==> config.mk <==
export PLATFORM = asap7
export DESIGN_NAME = dirty_tracker_array_flat
export DESIGN_NICKNAME = d
export VERILOG_FILES = /design/src/rtl/dirty_tracker_array_pkg.sv /design/src/rtl/dirty_tracker_array_if.sv /design/src/rtl/dirty_tracker_array_scan_ptr.sv /design/src/rtl/dirty_tracker_array.sv /design/src/flat_wrapper.sv
export SDC_FILE = /design/constraint.sdc
export NUM_CORES = 1
export LEC_CHECK = 0
export BUFFER_PORTS_ARGS = -buffer_cell BUFx3_ASAP7_75t_R
export CORE_UTILIZATION = 45
export CORNER = TC
export CTS_BUF_LIST = BUFx4_ASAP7_75t_R BUFx8_ASAP7_75t_R
export DETAILED_ROUTE_END_ITERATION = 7
export PLACE_DENSITY = 0.67
export REMOVE_ABC_BUFFERS = 1
export SETUP_SLACK_MARGIN = 15.0
export SYNTH_ARGS = -nofsm -noshare
export SYNTH_HDL_FRONTEND = slang
export SYNTH_SLANG_ARGS = --single-unit
==> constraint.sdc <==
# times in ps, capacitances in fF
create_clock -name clk -period 350 [get_ports clk]
set_clock_uncertainty 10 [all_clocks]
set_input_delay 105 -clock clk [delete_from_list [all_inputs] [get_ports clk]]
set_output_delay 105 -clock clk [all_outputs]
set_load 5 [all_outputs]
==> src/rtl/dirty_tracker_array_pkg.sv <==
// -----------------------------------------------------------------------------
// dirty_tracker_array_pkg
// Shared types for the per-way dirty-bit tracker of the set-associative
// data cache.
//   dirty_trk_state_t : flush scanner state (IDLE -> SCAN -> DONE -> IDLE)
//   DT_WAYS_DEF / DT_INDEX_WIDTH_DEF : default geometry (2 ways, 8 sets)
// -----------------------------------------------------------------------------
package dirty_tracker_array_pkg;

   localparam int DT_WAYS_DEF        = 2;
   localparam int DT_INDEX_WIDTH_DEF = 3;

   typedef enum logic [1:0] {
      DT_IDLE = 2'd0,
      DT_SCAN = 2'd1,
      DT_DONE = 2'd2
   } dirty_trk_state_t;

endpackage : dirty_tracker_array_pkg

==> src/rtl/dirty_tracker_array_if.sv <==
// -----------------------------------------------------------------------------
// dirty_tracker_array_if
// Bundle between the cache controller (master) and the dirty tracker (slave).
//   host side  : index, way, set_dirty, clear_dirty -> dirty_out
//   flush side : flush_req, flush_ready -> flush_valid, flush_index,
//                flush_way, flush_done, busy
//   dirty_count: present only when DIRTY_TRACKER_COUNT_EN is defined
// -----------------------------------------------------------------------------
interface dirty_tracker_array_if #(
   parameter int WAYS        = 2,
   parameter int INDEX_WIDTH = 3
);
   localparam int WAY_WIDTH = $clog2(WAYS);

   logic [INDEX_WIDTH-1:0] index;
   logic [WAY_WIDTH-1:0]   way;
   logic                   set_dirty;
   logic                   clear_dirty;
   logic [WAYS-1:0]        dirty_out;
   logic                   flush_req;
   logic                   flush_valid;
   logic [INDEX_WIDTH-1:0] flush_index;
   logic [WAY_WIDTH-1:0]   flush_way;
   logic                   flush_ready;
   logic                   flush_done;
   logic                   busy;
`ifdef DIRTY_TRACKER_COUNT_EN
   logic [INDEX_WIDTH+WAY_WIDTH:0] dirty_count;

   modport master (
      output index, way, set_dirty, clear_dirty, flush_req, flush_ready,
      input  dirty_out, flush_valid, flush_index, flush_way, flush_done, busy,
             dirty_count
   );
   modport slave (
      input  index, way, set_dirty, clear_dirty, flush_req, flush_ready,
      output dirty_out, flush_valid, flush_index, flush_way, flush_done, busy,
             dirty_count
   );
`else
   modport master (
      output index, way, set_dirty, clear_dirty, flush_req, flush_ready,
      input  dirty_out, flush_valid, flush_index, flush_way, flush_done, busy
   );
   modport slave (
      input  index, way, set_dirty, clear_dirty, flush_req, flush_ready,
      output dirty_out, flush_valid, flush_index, flush_way, flush_done, busy
   );
`endif

endinterface : dirty_tracker_array_if

==> src/rtl/dirty_tracker_array_scan_ptr.sv <==
// -----------------------------------------------------------------------------
// dirty_scan_ptr
// (set, way) walk pointer for the flush scanner. Way is the low field so the
// walk is set-major: way increments first, then set.
//   clk, reset : clock, synchronous active-high reset
//   clr        : return pointer to (0, 0)
//   inc        : advance to the next entry
//   set_idx    : current set
//   way_idx    : current way
//   last       : pointer is at (SETS-1, WAYS-1)
// -----------------------------------------------------------------------------
module dirty_scan_ptr #(
   parameter int WAYS        = 2,
   parameter int INDEX_WIDTH = 3
) (
   input  logic                         clk,
   input  logic                         reset,
   input  logic                         clr,
   input  logic                         inc,
   output logic [INDEX_WIDTH-1:0]       set_idx,
   output logic [$clog2(WAYS)-1:0]      way_idx,
   output logic                         last
);
   localparam int WAY_WIDTH = $clog2(WAYS);
   localparam int PW        = INDEX_WIDTH + WAY_WIDTH;

   logic [PW-1:0] ptr;

   always_ff @(posedge clk) begin
      if (reset || clr) ptr <= '0;
      else if (inc)     ptr <= ptr + PW'(1);
   end

   assign {set_idx, way_idx} = ptr;
   assign last               = &ptr;

endmodule : dirty_scan_ptr

==> src/rtl/dirty_tracker_array.sv <==
// -----------------------------------------------------------------------------
// dirty_tracker_array
// Per-way dirty-bit store with a built-in flush scanner. The scanner walks
// every (set, way), presents each dirty entry on a valid/ready handshake and
// clears it when the controller accepts it.
//   clk   : rising-edge clock
//   reset : synchronous, active-high
//   bus   : dirty_tracker_array_if.slave (host writes, dirty_out, flush
//           handshake, flush_done, busy, optional dirty_count)
// Build option: DIRTY_TRACKER_COUNT_EN adds a dirty-entry counter, the
// dirty_count output and early termination of the scan when nothing is dirty.
// -----------------------------------------------------------------------------
module dirty_tracker_array
   import dirty_tracker_array_pkg::*;
#(
   parameter int WAYS        = DT_WAYS_DEF,
   parameter int INDEX_WIDTH = DT_INDEX_WIDTH_DEF
) (
   input  logic                  clk,
   input  logic                  reset,
   dirty_tracker_array_if.slave  bus
);
   localparam int WAY_WIDTH = $clog2(WAYS);
   localparam int SETS      = 2 ** INDEX_WIDTH;

   dirty_trk_state_t       state;
   logic [WAYS-1:0]        bits [SETS];
   logic [INDEX_WIDTH-1:0] ptr_set;
   logic [WAY_WIDTH-1:0]   ptr_way;
   logic                   ptr_last;
   logic                   ptr_clr;
   logic                   ptr_inc;
   logic                   cur_dirty;
   logic                   accept;
   logic                   scan_end;
   logic                   host_set;
   logic                   host_clr;
   logic                   host_bit;

`ifdef DIRTY_TRACKER_COUNT_EN
   localparam int CW = INDEX_WIDTH + WAY_WIDTH + 1;
   logic [CW-1:0] count;
`endif

   dirty_scan_ptr #(
      .WAYS        (WAYS),
      .INDEX_WIDTH (INDEX_WIDTH)
   ) u_ptr (
      .clk     (clk),
      .reset   (reset),
      .clr     (ptr_clr),
      .inc     (ptr_inc),
      .set_idx (ptr_set),
      .way_idx (ptr_way),
      .last    (ptr_last)
   );

   // NOTE: combinational logic uses blocking '=' with every signal given a
   // value up front, so no path through the block can infer a latch.
   always_comb begin
      cur_dirty = bits[ptr_set][ptr_way];
      accept    = (state == DT_SCAN) && cur_dirty && bus.flush_ready;
      ptr_clr   = (state != DT_SCAN);
      // A clean entry advances at once; a dirty one waits for acceptance.
      ptr_inc   = (state == DT_SCAN) && (!cur_dirty || bus.flush_ready);
`ifdef DIRTY_TRACKER_COUNT_EN
      scan_end  = (state == DT_SCAN) && ((count == '0) || (ptr_inc && ptr_last));
`else
      scan_end  = ptr_inc && ptr_last;
`endif
      // Host writes only land while idle; set wins over clear.
      host_set  = (state == DT_IDLE) && bus.set_dirty;
      host_clr  = (state == DT_IDLE) && bus.clear_dirty && !bus.set_dirty;
      host_bit  = bits[bus.index][bus.way];
   end

   // NOTE: the bit array is cleared by reset because a flush after reset must
   // see a clean cache; sequential state is updated with non-blocking '<='.
   always_ff @(posedge clk) begin
      if (reset) begin
         state <= DT_IDLE;
         for (int s = 0; s < SETS; s++) bits[s] <= '0;
      end else begin
         case (state)
            DT_IDLE: if (bus.flush_req) state <= DT_SCAN;
            DT_SCAN: if (scan_end)      state <= DT_DONE;
            DT_DONE:                    state <= DT_IDLE;
            default:                    state <= DT_IDLE;
         endcase

         if (host_set)      bits[bus.index][bus.way] <= 1'b1;
         else if (host_clr) bits[bus.index][bus.way] <= 1'b0;

         if (accept) bits[ptr_set][ptr_way] <= 1'b0;
      end
   end

`ifdef DIRTY_TRACKER_COUNT_EN
   // Counts only real bit transitions; host writes and accepts never coincide
   // because host writes are blocked outside IDLE.
   always_ff @(posedge clk) begin
      if (reset)                                count <= '0;
      else if (host_set && !host_bit)           count <= count + CW'(1);
      else if ((host_clr && host_bit) || accept) count <= count - CW'(1);
   end

   assign bus.dirty_count = count;
`endif

   assign bus.dirty_out   = bits[bus.index];
   assign bus.flush_valid = (state == DT_SCAN) && cur_dirty;
   assign bus.flush_index = ptr_set;
   assign bus.flush_way   = ptr_way;
   assign bus.flush_done  = (state == DT_DONE);
   assign bus.busy        = (state != DT_IDLE);

endmodule : dirty_tracker_array
==> src/flat_wrapper.sv <==
// flat-port wrapper written by rule: the top's interface ports become plain ports
module dirty_tracker_array_flat import dirty_tracker_array_pkg::*;
#(
   parameter int WAYS        = DT_WAYS_DEF,
   parameter int INDEX_WIDTH = DT_INDEX_WIDTH_DEF
)
  (clk, reset, bus_index, bus_way, bus_set_dirty, bus_clear_dirty, bus_flush_req, bus_flush_ready, bus_dirty_out, bus_flush_valid, bus_flush_index, bus_flush_way, bus_flush_done, bus_busy);
  dirty_tracker_array_if #(.WAYS(WAYS), .INDEX_WIDTH(INDEX_WIDTH)) bus_i ();
  input  logic clk;
  input  logic reset;
  input wire logic [$bits(bus_i.index)-1:0] bus_index;
  input wire logic [$bits(bus_i.way)-1:0] bus_way;
  input wire logic [$bits(bus_i.set_dirty)-1:0] bus_set_dirty;
  input wire logic [$bits(bus_i.clear_dirty)-1:0] bus_clear_dirty;
  input wire logic [$bits(bus_i.flush_req)-1:0] bus_flush_req;
  input wire logic [$bits(bus_i.flush_ready)-1:0] bus_flush_ready;
  output wire logic [$bits(bus_i.dirty_out)-1:0] bus_dirty_out;
  output wire logic [$bits(bus_i.flush_valid)-1:0] bus_flush_valid;
  output wire logic [$bits(bus_i.flush_index)-1:0] bus_flush_index;
  output wire logic [$bits(bus_i.flush_way)-1:0] bus_flush_way;
  output wire logic [$bits(bus_i.flush_done)-1:0] bus_flush_done;
  output wire logic [$bits(bus_i.busy)-1:0] bus_busy;
  assign bus_i.index = bus_index;
  assign bus_i.way = bus_way;
  assign bus_i.set_dirty = bus_set_dirty;
  assign bus_i.clear_dirty = bus_clear_dirty;
  assign bus_i.flush_req = bus_flush_req;
  assign bus_i.flush_ready = bus_flush_ready;
  assign bus_dirty_out = bus_i.dirty_out;
  assign bus_flush_valid = bus_i.flush_valid;
  assign bus_flush_index = bus_i.flush_index;
  assign bus_flush_way = bus_i.flush_way;
  assign bus_flush_done = bus_i.flush_done;
  assign bus_busy = bus_i.busy;
  dirty_tracker_array #(.WAYS(WAYS), .INDEX_WIDTH(INDEX_WIDTH)) u_core (.clk(clk), .reset(reset), .bus(bus_i));
endmodule
After elaboration in Yosys (flattened, before gate mapping)
Memory sizes are Yosys's and may differ from the RTL's. A register that Yosys moved wholly into a read port is not among the register bits.
Cells that the tools add are included.
{"block": "word_totals", "reg_bits": 6, "ramBits": 16, "input_bits": 10, "out_inout_bits": 9, "wordCells": 65, "mem_count": 1}
{"name": "u_core.bits", "words": 8, "width": 2, "read_ports": 2, "rd_clocked_by_memory_dff": 1, "write_ports": 8, "line_no": "dirty_tracker_array.sv:27", "rtl": "logic [WAYS-1:0] bits [SETS];"}
{"block": "classes", "n_addsub": 1, "magnitude_cmp": 4, "eq_ne": 5, "n_mux": 31, "bitwise_logic": 2, "reduce_logical": 19}
{"operator": "$mux W2", "count": 9}
{"operator": "$mux W1", "count": 15}
{"operator": "$mux W3", "count": 4}
{"operator": "$logic_and A1 B1 Y1", "count": 9}
{"operator": "$add A4 B1 Y4 const B", "count": 1}
{"operator": "$lt A1 B2 Y1 const B", "count": 2}
{"operator": "$ne A2 B1 Y1 const B", "count": 2}
{"operator": "$pmux W2 S2", "count": 1}
{"operator": "$reduce_and A4 Y1", "count": 1}
{"operator": "$reduce_or A2 Y1", "count": 2}
{"operator": "$demux W1 S1", "count": 2}
{"operator": "$eq A2 B1 Y1 const B", "count": 1}
{"operator": "$eq A2 B2 Y1 const B", "count": 1}
{"operator": "$ge A1 B1 Y1 const B", "count": 2}
{"operator": "$logic_not A1 Y1", "count": 2}
{"operator": "$logic_not A2 Y1", "count": 1}
{"operator": "$logic_or A1 B1 Y1", "count": 2}
{"operator": "$ne A2 B2 Y1 const B", "count": 1}
{"operator": "$or A1 B1 Y1", "count": 2}
{"operator": "$reduce_and A2 Y1", "count": 1}
{"operator": "$reduce_bool A2 Y1", "count": 1}

Logic depth before layout (Yosys ltp)
Gate-level depths: netlist of run 1.
{"block": "depth", "ltp_word": 11, "ltp_mapped": 9}

Hierarchy
A second synthesis of run 1 with hierarchy kept.
{"block": "unflattened", "cells_unflattened": 210, "hier_area_um2": 24.844}
{"module": "dirty_tracker_array", "n_inst": 1, "cells_per_inst": 187, "area_each_um2": 22.132}
{"module": "dirty_scan_ptr", "n_inst": 1, "cells_per_inst": 23, "area_each_um2": 2.712}

Least setup slack after synthesis of run 1
OpenSTA, ideal clock, no wires.
{"block": "synth_timing", "kind": "input to output", "startpoint": "in bus_index[1]", "endpoint": "out bus_dirty_out[0]", "t_arrival_ps": 250.4, "path_slack_ps": -15.4, "cell_stages": 5, "path_buffers": 1, "path_cell_list": "BUFx2 INVx1 OA211x2 OR3x1 OA21x2"}
{"block": "synth_between", "elab_chain_len": 1}
{"element": "start, declared", "line_no": "flat_wrapper.sv:11", "rtl": "input wire logic [$bits(bus_i.index)-1:0] bus_index;"}
{"element": "$mem_v2 Z8 W2"}
{"element": "end, declared", "line_no": "flat_wrapper.sv:17", "rtl": "output wire logic [$bits(bus_i.dirty_out)-1:0] bus_dirty_out;"}
Every way passes these cells.

==> flow_metrics.env, run 1 <==
export IMPL_cts_htree_levels=1
export IMPL_cts_buffers=3
export IMPL_timing_final_ws_setup_ps=-53.9
export IMPL_vdd_drop_max_mv=1.45
export IMPL_pwr_density_cell_nw_per_um2=5390
export IMPL_swShare=0.280
export IMPL_nFillCells=334
export IMPL_maxSlewViolCount=0
export IMPL_synthTopCellsByArea="DFFHQNx1 26%, NOR2x1 6.6%, AO21x1 6.0%"
export IMPL_drt_vias_per_instance=7.01
export IMPL_multi_input_area_um2=18.6
export IMPL_grt_overflow=0
export IMPL_finalHoldViolations=0
export IMPL_area_growth_pct=19.0
export IMPL_synth_most_common_cell="DFFHQNx1"
export IMPL_ff_latch_area_um2=7.29
export IMPL_status="finished with violations"
export IMPL_cts_tree="built"
export IMPL_syn_area_per_cell_um2=0.122
export IMPL_wl_m4_um=36
export IMPL_min_period_ps=404
export IMPL_synth_main_ff_cell="DFFHQNx1"
export IMPL_cts_buffer_depth=2
export IMPL_grt_pass1_wl_um=961
export IMPL_rows=28
export IMPL_cts_sinks=25
export IMPL_drive_gt1_frac=0.475
export IMPL_p_clk_frac=0.266
export IMPL_ys_seq_area_frac=0.263
export IMPL_grt_max_degree=16
export IMPL_grt_pass1_vias=2015
export IMPL_routed_wl_um=606
export IMPL_wl_per_cell_um=1.90
export IMPL_totalNegativeSetupSlack_ps=-103
export IMPL_wl_m3_um=279
export IMPL_antenna_cells=0
export IMPL_drt_m2_wl_um=268
export IMPL_p_leak_nw=34.4
export IMPL_netlist_area_um2=27.7
export IMPL_drcViolationCount=0
export IMPL_yosysUniqueCellTypes=37
export IMPL_worstHoldPathType="input port to flop"
export IMPL_ys_top_cells_by_count="25 x DFFHQNx1, 22 x INVx1, 21 x NOR2x1, 19 x AO21x1, 18 x NAND2x1"
export IMPL_grt_use_total=0.0770
export IMPL_core_region_area_um2=58.8
export IMPL_pre_cts_ws_ps=-21.4
export IMPL_setup_viol_count_final=7
export IMPL_crit_required_ps=235
export IMPL_fmax_mhz=2480
export IMPL_hpwl_um=468
export IMPL_io_pins=19
export IMPL_yosysWarningCount=1
export IMPL_synth_top_area_cell="DFFHQNx1"
export IMPL_p_switching_w=0.0000498
export IMPL_path_class="flop to output pin"
export IMPL_routabilityCongestion=0.562
export IMPL_comb_power_share=0.227
export IMPL_p_seq_frac=0.507
export IMPL_whs_ps=55.4
export IMPL_rsz0062_at_grt="yes"
export IMPL_synthArstFlopShare=0
export IMPL_crit_path_max_fanout=5
export IMPL_portBuffers=18
export IMPL_violations="setup timing"
export IMPL_drt_iter0_drc=39
export IMPL_clk_pin_slew_ps=27
export IMPL_period_share=1.15
export IMPL_internal_power_w=0.000128
export IMPL_tightest_slew_ps=81.0
export IMPL_die_h_um=9.85
export IMPL_vias=2235
export IMPL_critPathCaptureType="output pin"
export IMPL_cap_violations=0
export IMPL_ys_ff_latch=25
export IMPL_root_buffer="BUFx4"
export IMPL_firstDrtPassIters=3
export IMPL_syn_inst=227
export IMPL_nNetsFinal=274
export IMPL_fp_dieW_um=9.85
export IMPL_ant_nets=0
export IMPL_slew_headroom=0.747
export IMPL_initial_core_util=0.471
export IMPL_cp_arrival_ps=289
export IMPL_startpoint_type="flop"
export IMPL_die_area_um2=96.9
export IMPL_synth_top_area_frac=0.263
export IMPL_clk_latency_ps=55
-- what timing repair did --
| item | in CTS | in global routing |
|---|---|---|
| pin swaps | 10 | 18 |
| gates resized for setup | 17 | 4 |
| setup buffers | 3 | 1 |
| cloned | 1 | 0 |
| hold buffers | 0 | 0 |
| endpoints found under the setup margin | 13 | 26 |
-- through the flow --
| stage | cell area, µm² | instances | utilization | total power [W] |
|---|---|---|---|---|
| floorplan | 26.6 | 217 | - | 0.000117 |
| global placement | 31.5 | 310 | 0.536 | 0.000131 |
| detailed placement | 31.5 | 310 | 0.536 | 0.000131 |
| CTS | 32.8 | 318 | 0.558 | 0.000177 |
| global route | 33.0 | 319 | 0.561 | 0.000182 |
| finish | 33.0 | 319 | 0.561 | 0.000178 |
-- cells in the final DEF (no fill, tap or decap), types with 2 or more instances in the layout --
cell type  netlist  final
INVx1           22     18
OA22x2           2      2
XNOR2x2          4      4
BUFx3            0     36
AOI21x1          8      8
OR4x1            2      2
AO221x1          4      4
DFFHQNx1        25     25
INVx2            0      4
AOI22x1          4      4
AOI211x1         4      4
OA21x2          10     10
BUFx4            0      4
AND4x1           3      3
AO21x1          19     15
OA211x2         11     11
OR2x2            4      4
AND3x1           3      3
OR4x2            4      4
AND2x2          12      9
AND2x4           5      8
NAND2x1         18     18
AND5x1           6      6
NOR2x1          21     21
OR3x1            2      2
AO21x2          14     18
BUFx6f           3      5
-- metal layers --
layer  vias to the layer above  part of all wire  track usage
M7                           -                 0            0
M6                           0                 0            0
M5                           0             0.036       0.0260
M4                          24             0.059       0.0146
M3                         109              0.46        0.144
M2                        1214              0.44        0.189
M1                         888                 -            -
-- cell type report --
type	instances	area share
sequential	25	0.221
inverter	22	0.0310
clock buffer	4	0.0124
tap	56	0.0495
multi-input combinational	170	0.565
timing repair buffer	42	0.121
-- final timing paths --
| check | start | end | slack [ps] | depth (start not counted) |
|---|---|---|---|---|
| max | flop | bus_flush_valid | -54 | 7 |
| min | bus_flush_req | u_core.state[0] | 55 | 2 |
| max reg2reg | flop | u_core.u_ptr.ptr[3] | -6 | 11 |
| min reg2reg | u_core.bits[3][1] | u_core.bits[3][1] | 67 | 2 |
-- logic make-up (layout without fill, tap and decap cells) --
kind of cell / after synthesis / after routing / share of synthesized area
compound gates: 84 / 84 / 0.353
xor+xnor: 4 / 4 / 0.0232
buf+inv: 32 / 68 / 0.0737
flops: 25 / 25 / 0.263
simple gates: 82 / 82 / 0.287
-- power groups by stage --
stage,Sequential (W),Clock (W),Combinational [W]
3_3_place_gp,0.0000937,0,0.0000376
5_1_grt,0.0000902,0.0000499,0.0000418
2_1_floorplan,0.0000933,0,0.0000232
4_1_cts,0.0000900,0.0000473,0.0000399
6_report,0.0000901,0.0000472,0.0000403
3_5_place_dp,0.0000937,0,0.0000376
-- worst max-delay path, stage by stage, from the launching register on --
cell and delay (ps):
DFFHQNx1 73, BUFx6f 31, AND2x4 20, AOI21x1 13, OA222x2 39, AOI22x1 17, NOR3x1 14, BUFx3 26
(Power assumes the default switching activity.)
==> run 2, diff against run 1 <==
--- a/config.mk
+++ b/config.mk
@@ -5,6 +5,7 @@
 export SDC_FILE = /design/constraint.sdc
 export NUM_CORES = 1
 export LEC_CHECK = 0
+export ABC_AREA = 1
 export BUFFER_PORTS_ARGS = -buffer_cell BUFx3_ASAP7_75t_R
 export CORE_UTILIZATION = 45
 export CORNER = TC
==> run 2 against run 1 <==
Effect of this change:
- the flow still finishes with violations (setup timing)
- critical path type unchanged
- setup slack worse by 0.63 ps
- routed wire length up 4.8%
- largest power group unchanged
- utilization up 1.8 points
==> flow_metrics.env, run 2 <==
export IMPL_synth_comb_area_leader="simple AND/OR/NAND/NOR gates"
export IMPL_synth_top_area_frac=0.228
export IMPL_syn_area_per_cell_um2=0.124
export IMPL_crit_required_ps=235
export IMPL_cap_violations=0
export IMPL_path_class="flop to output pin"
export IMPL_violations="setup timing"
export IMPL_final_cell_mix="51 x BUFx3, 35 x AOI21x1, 33 x NOR2x1"
export IMPL_drive_gt1_frac=0.365
export IMPL_worstHoldPathType="input port to flop"
export IMPL_core_region_area_um2=67.8
export IMPL_antenna_cells=0
export IMPL_synthSimpleGateAreaFrac=0.456
export IMPL_syn_inst=259
export IMPL_crit_path_max_fanout=3
export IMPL_grt_max_degree=17
export IMPL_synth_xor_xnor_area_share=0
export IMPL_ant_nets=0
export IMPL_power_w=0.000192
export IMPL_grt_pass1_wl_um=1050
export IMPL_period_share=1.16
export IMPL_rows=30
export IMPL_drcViolationCount=0
export IMPL_layout_commonest_cell="BUFx3"
export IMPL_hp_start="bus_flush_req"
export IMPL_clk_latency_ps=55
export IMPL_reg2reg_to="u_core.bits[5][1]"
export IMPL_cts_buffer_depth=2
export IMPL_drt_vias_per_instance=6.01
export IMPL_vdd_drop_max_mv=1.84
export IMPL_routed_wl_um=635
export IMPL_yosysWarningCount=1
export IMPL_totalNegativeSetupSlack_ps=-354
export IMPL_grt_pass1_vias=2181
export IMPL_min_period_ps=405
export IMPL_cts_buffers=3
export IMPL_finalHoldViolations=0
export IMPL_io_pins=19
export IMPL_vias=2254
export IMPL_nNetsFinal=326
export IMPL_drt_iter0_drc=49
export IMPL_whs_endpoint="u_core.state[0]"
export IMPL_reg2regPathDepth=13
export IMPL_synth_top_area_cell="DFFHQNx1"
export IMPL_grt_overflow=0
export IMPL_netlist_area_um2=32.0
export IMPL_routabilityCongestion=0.534
export IMPL_grt_use_total=0.0754
export IMPL_cp_arrival_ps=290
export IMPL_setup_viol_count_final=19
export IMPL_rsz0062_at_grt="yes"
export IMPL_initial_core_util=0.472
export IMPL_cts_sinks=25
export IMPL_synth_most_common_cell="AOI21x1"
export IMPL_synthTopCellsByArea="DFFHQNx1 23%, AOI21x1 13%, NOR2x1 9.0%"
export IMPL_worst_hold_path_num_cells=2
export IMPL_portBuffers=18
export IMPL_area_growth_pct=22.5
export IMPL_slew_headroom=0.797
export IMPL_die_h_um=10.4
export IMPL_p_leak_nw=38.4
export IMPL_regToRegSetupSlack_ps=-19
export IMPL_status="finished with violations"
export IMPL_pwr_density_cell_nw_per_um2=4890
export IMPL_yosysUniqueCellTypes=23
export IMPL_ys_top_cells_by_count="35 x AOI21x1, 33 x NOR2x1, 25 x DFFHQNx1, 24 x NAND2x1, 22 x INVx1"
export IMPL_startpoint_type="flop"
export IMPL_root_buffer="BUFx4"
export IMPL_tightest_slew_ps=64.9
export IMPL_firstDrtPassIters=3
export IMPL_grt_use_m3=0.159
export IMPL_synth_fa_ha_area_frac=0
export IMPL_clk_pin_slew_ps=29
export IMPL_wl_per_cell_um=1.69
export IMPL_ys_ff_latch=25
export IMPL_ys_seq_area_frac=0.228
export IMPL_cts_hold_buf=0
export IMPL_die_area_um2=109
export IMPL_timing_final_ws_setup_ps=-54.5
export IMPL_cts_tree="built"
export IMPL_maxSlewViolCount=0
export IMPL_synth_main_ff_cell="DFFHQNx1"
export IMPL_fmax_mhz=2470
export IMPL_hpwl_um=515
export IMPL_synthArstFlopShare=0
export IMPL_grtUsagem2=0.174
export IMPL_fp_dieW_um=10.4
export IMPL_cts_htree_levels=1
export IMPL_grtUsagem4=0.0129
export IMPL_grt_busiest_layer="M2"
export IMPL_synth_compound_area_frac=0.243
export IMPL_critPathCaptureType="output pin"
-- run 2: area by class of cell --
type                    instances  area, µm²
clock buffers                   4      0.408
flip-flops and latches         25       7.29
multi-input cells             197       22.5
well taps                      60       1.75
repair buffers                 60       5.70
fillers                       375       28.6
inverters                      29       1.56
-- run 2: worst max-delay path: stages, from the launching register on --
cell and delay, ps:
DFFHQNx1 71, BUFx3 29, BUFx3 18, NAND2x1 11, NAND2x1 14, AOI21x1 18
NAND2x2 15, BUFx6f 20, AOI21x1 11, BUFx3 25
-- run 2: kinds of logic (layout without fill, tap and decap cells) --
group                  Yosys count  in the layout
AND/OR/NAND/NOR                125            125
AO/OA/AOI/OAI                   72             72
buffers and inverters           37             93
flip-flops                      25             25
-- run 2: layer usage --
metal / wire (µm) / part of all wire
M2: 270 / 0.43
M3: 318 / 0.50
M4: 28 / 0.044
M5: 17 / 0.027
M6: 0 / 0
M7: 0 / 0
-- run 2: power breakdown --
| part | total [W] | switching (W) | internal, W |
|---|---|---|---|
| clock network | 0.0000476 | 0.0000269 | 0.0000207 |
| registers | 0.0000901 | 0.00000273 | 0.0000873 |
| logic | 0.0000542 | 0.0000327 | 0.0000215 |
| total | 0.000192 | 0.0000624 | 0.000130 |
-- run 2: repair_timing --
action / in CTS / in global routing
setup buffers: 8 / 1
pin swaps: 12 / 3
gates resized for setup: 5 / 0
cloned: 1 / 0
endpoints found under the setup margin: 19 / 19
-- run 2: metrics by stage --
| stage | area [µm²] | util | setup WS, ps | hold WS (ps) | cells |
|---|---|---|---|---|---|
| after floorplan | 31.2 | - | -88.0 | 53.2 | 251 |
| after global placement | 37.7 | 0.556 | -22.1 | 62.5 | 361 |
| final | 39.2 | 0.578 | -54.5 | 55.7 | 375 |
| after CTS | 39.1 | 0.577 | -52.5 | 57.7 | 374 |
| after global routing | 39.2 | 0.578 | -64.5 | 55.2 | 375 |
| after detailed placement | 37.7 | 0.556 | -26.0 | 62.3 | 361 |
-- run 2: how the worst max path moves through the flow --
stage	end	slack, ps	depth (start not counted)
2_1_floorplan	u_core.bits[0][0]	-88	10
3_5_place_dp	u_core.bits[4][0]	-26	11
6_report	bus_flush_valid	-55	9
4_1_cts	bus_flush_valid	-52	9
5_1_grt	bus_flush_valid	-65	9
3_3_place_gp	u_core.bits[0][0]	-22	11
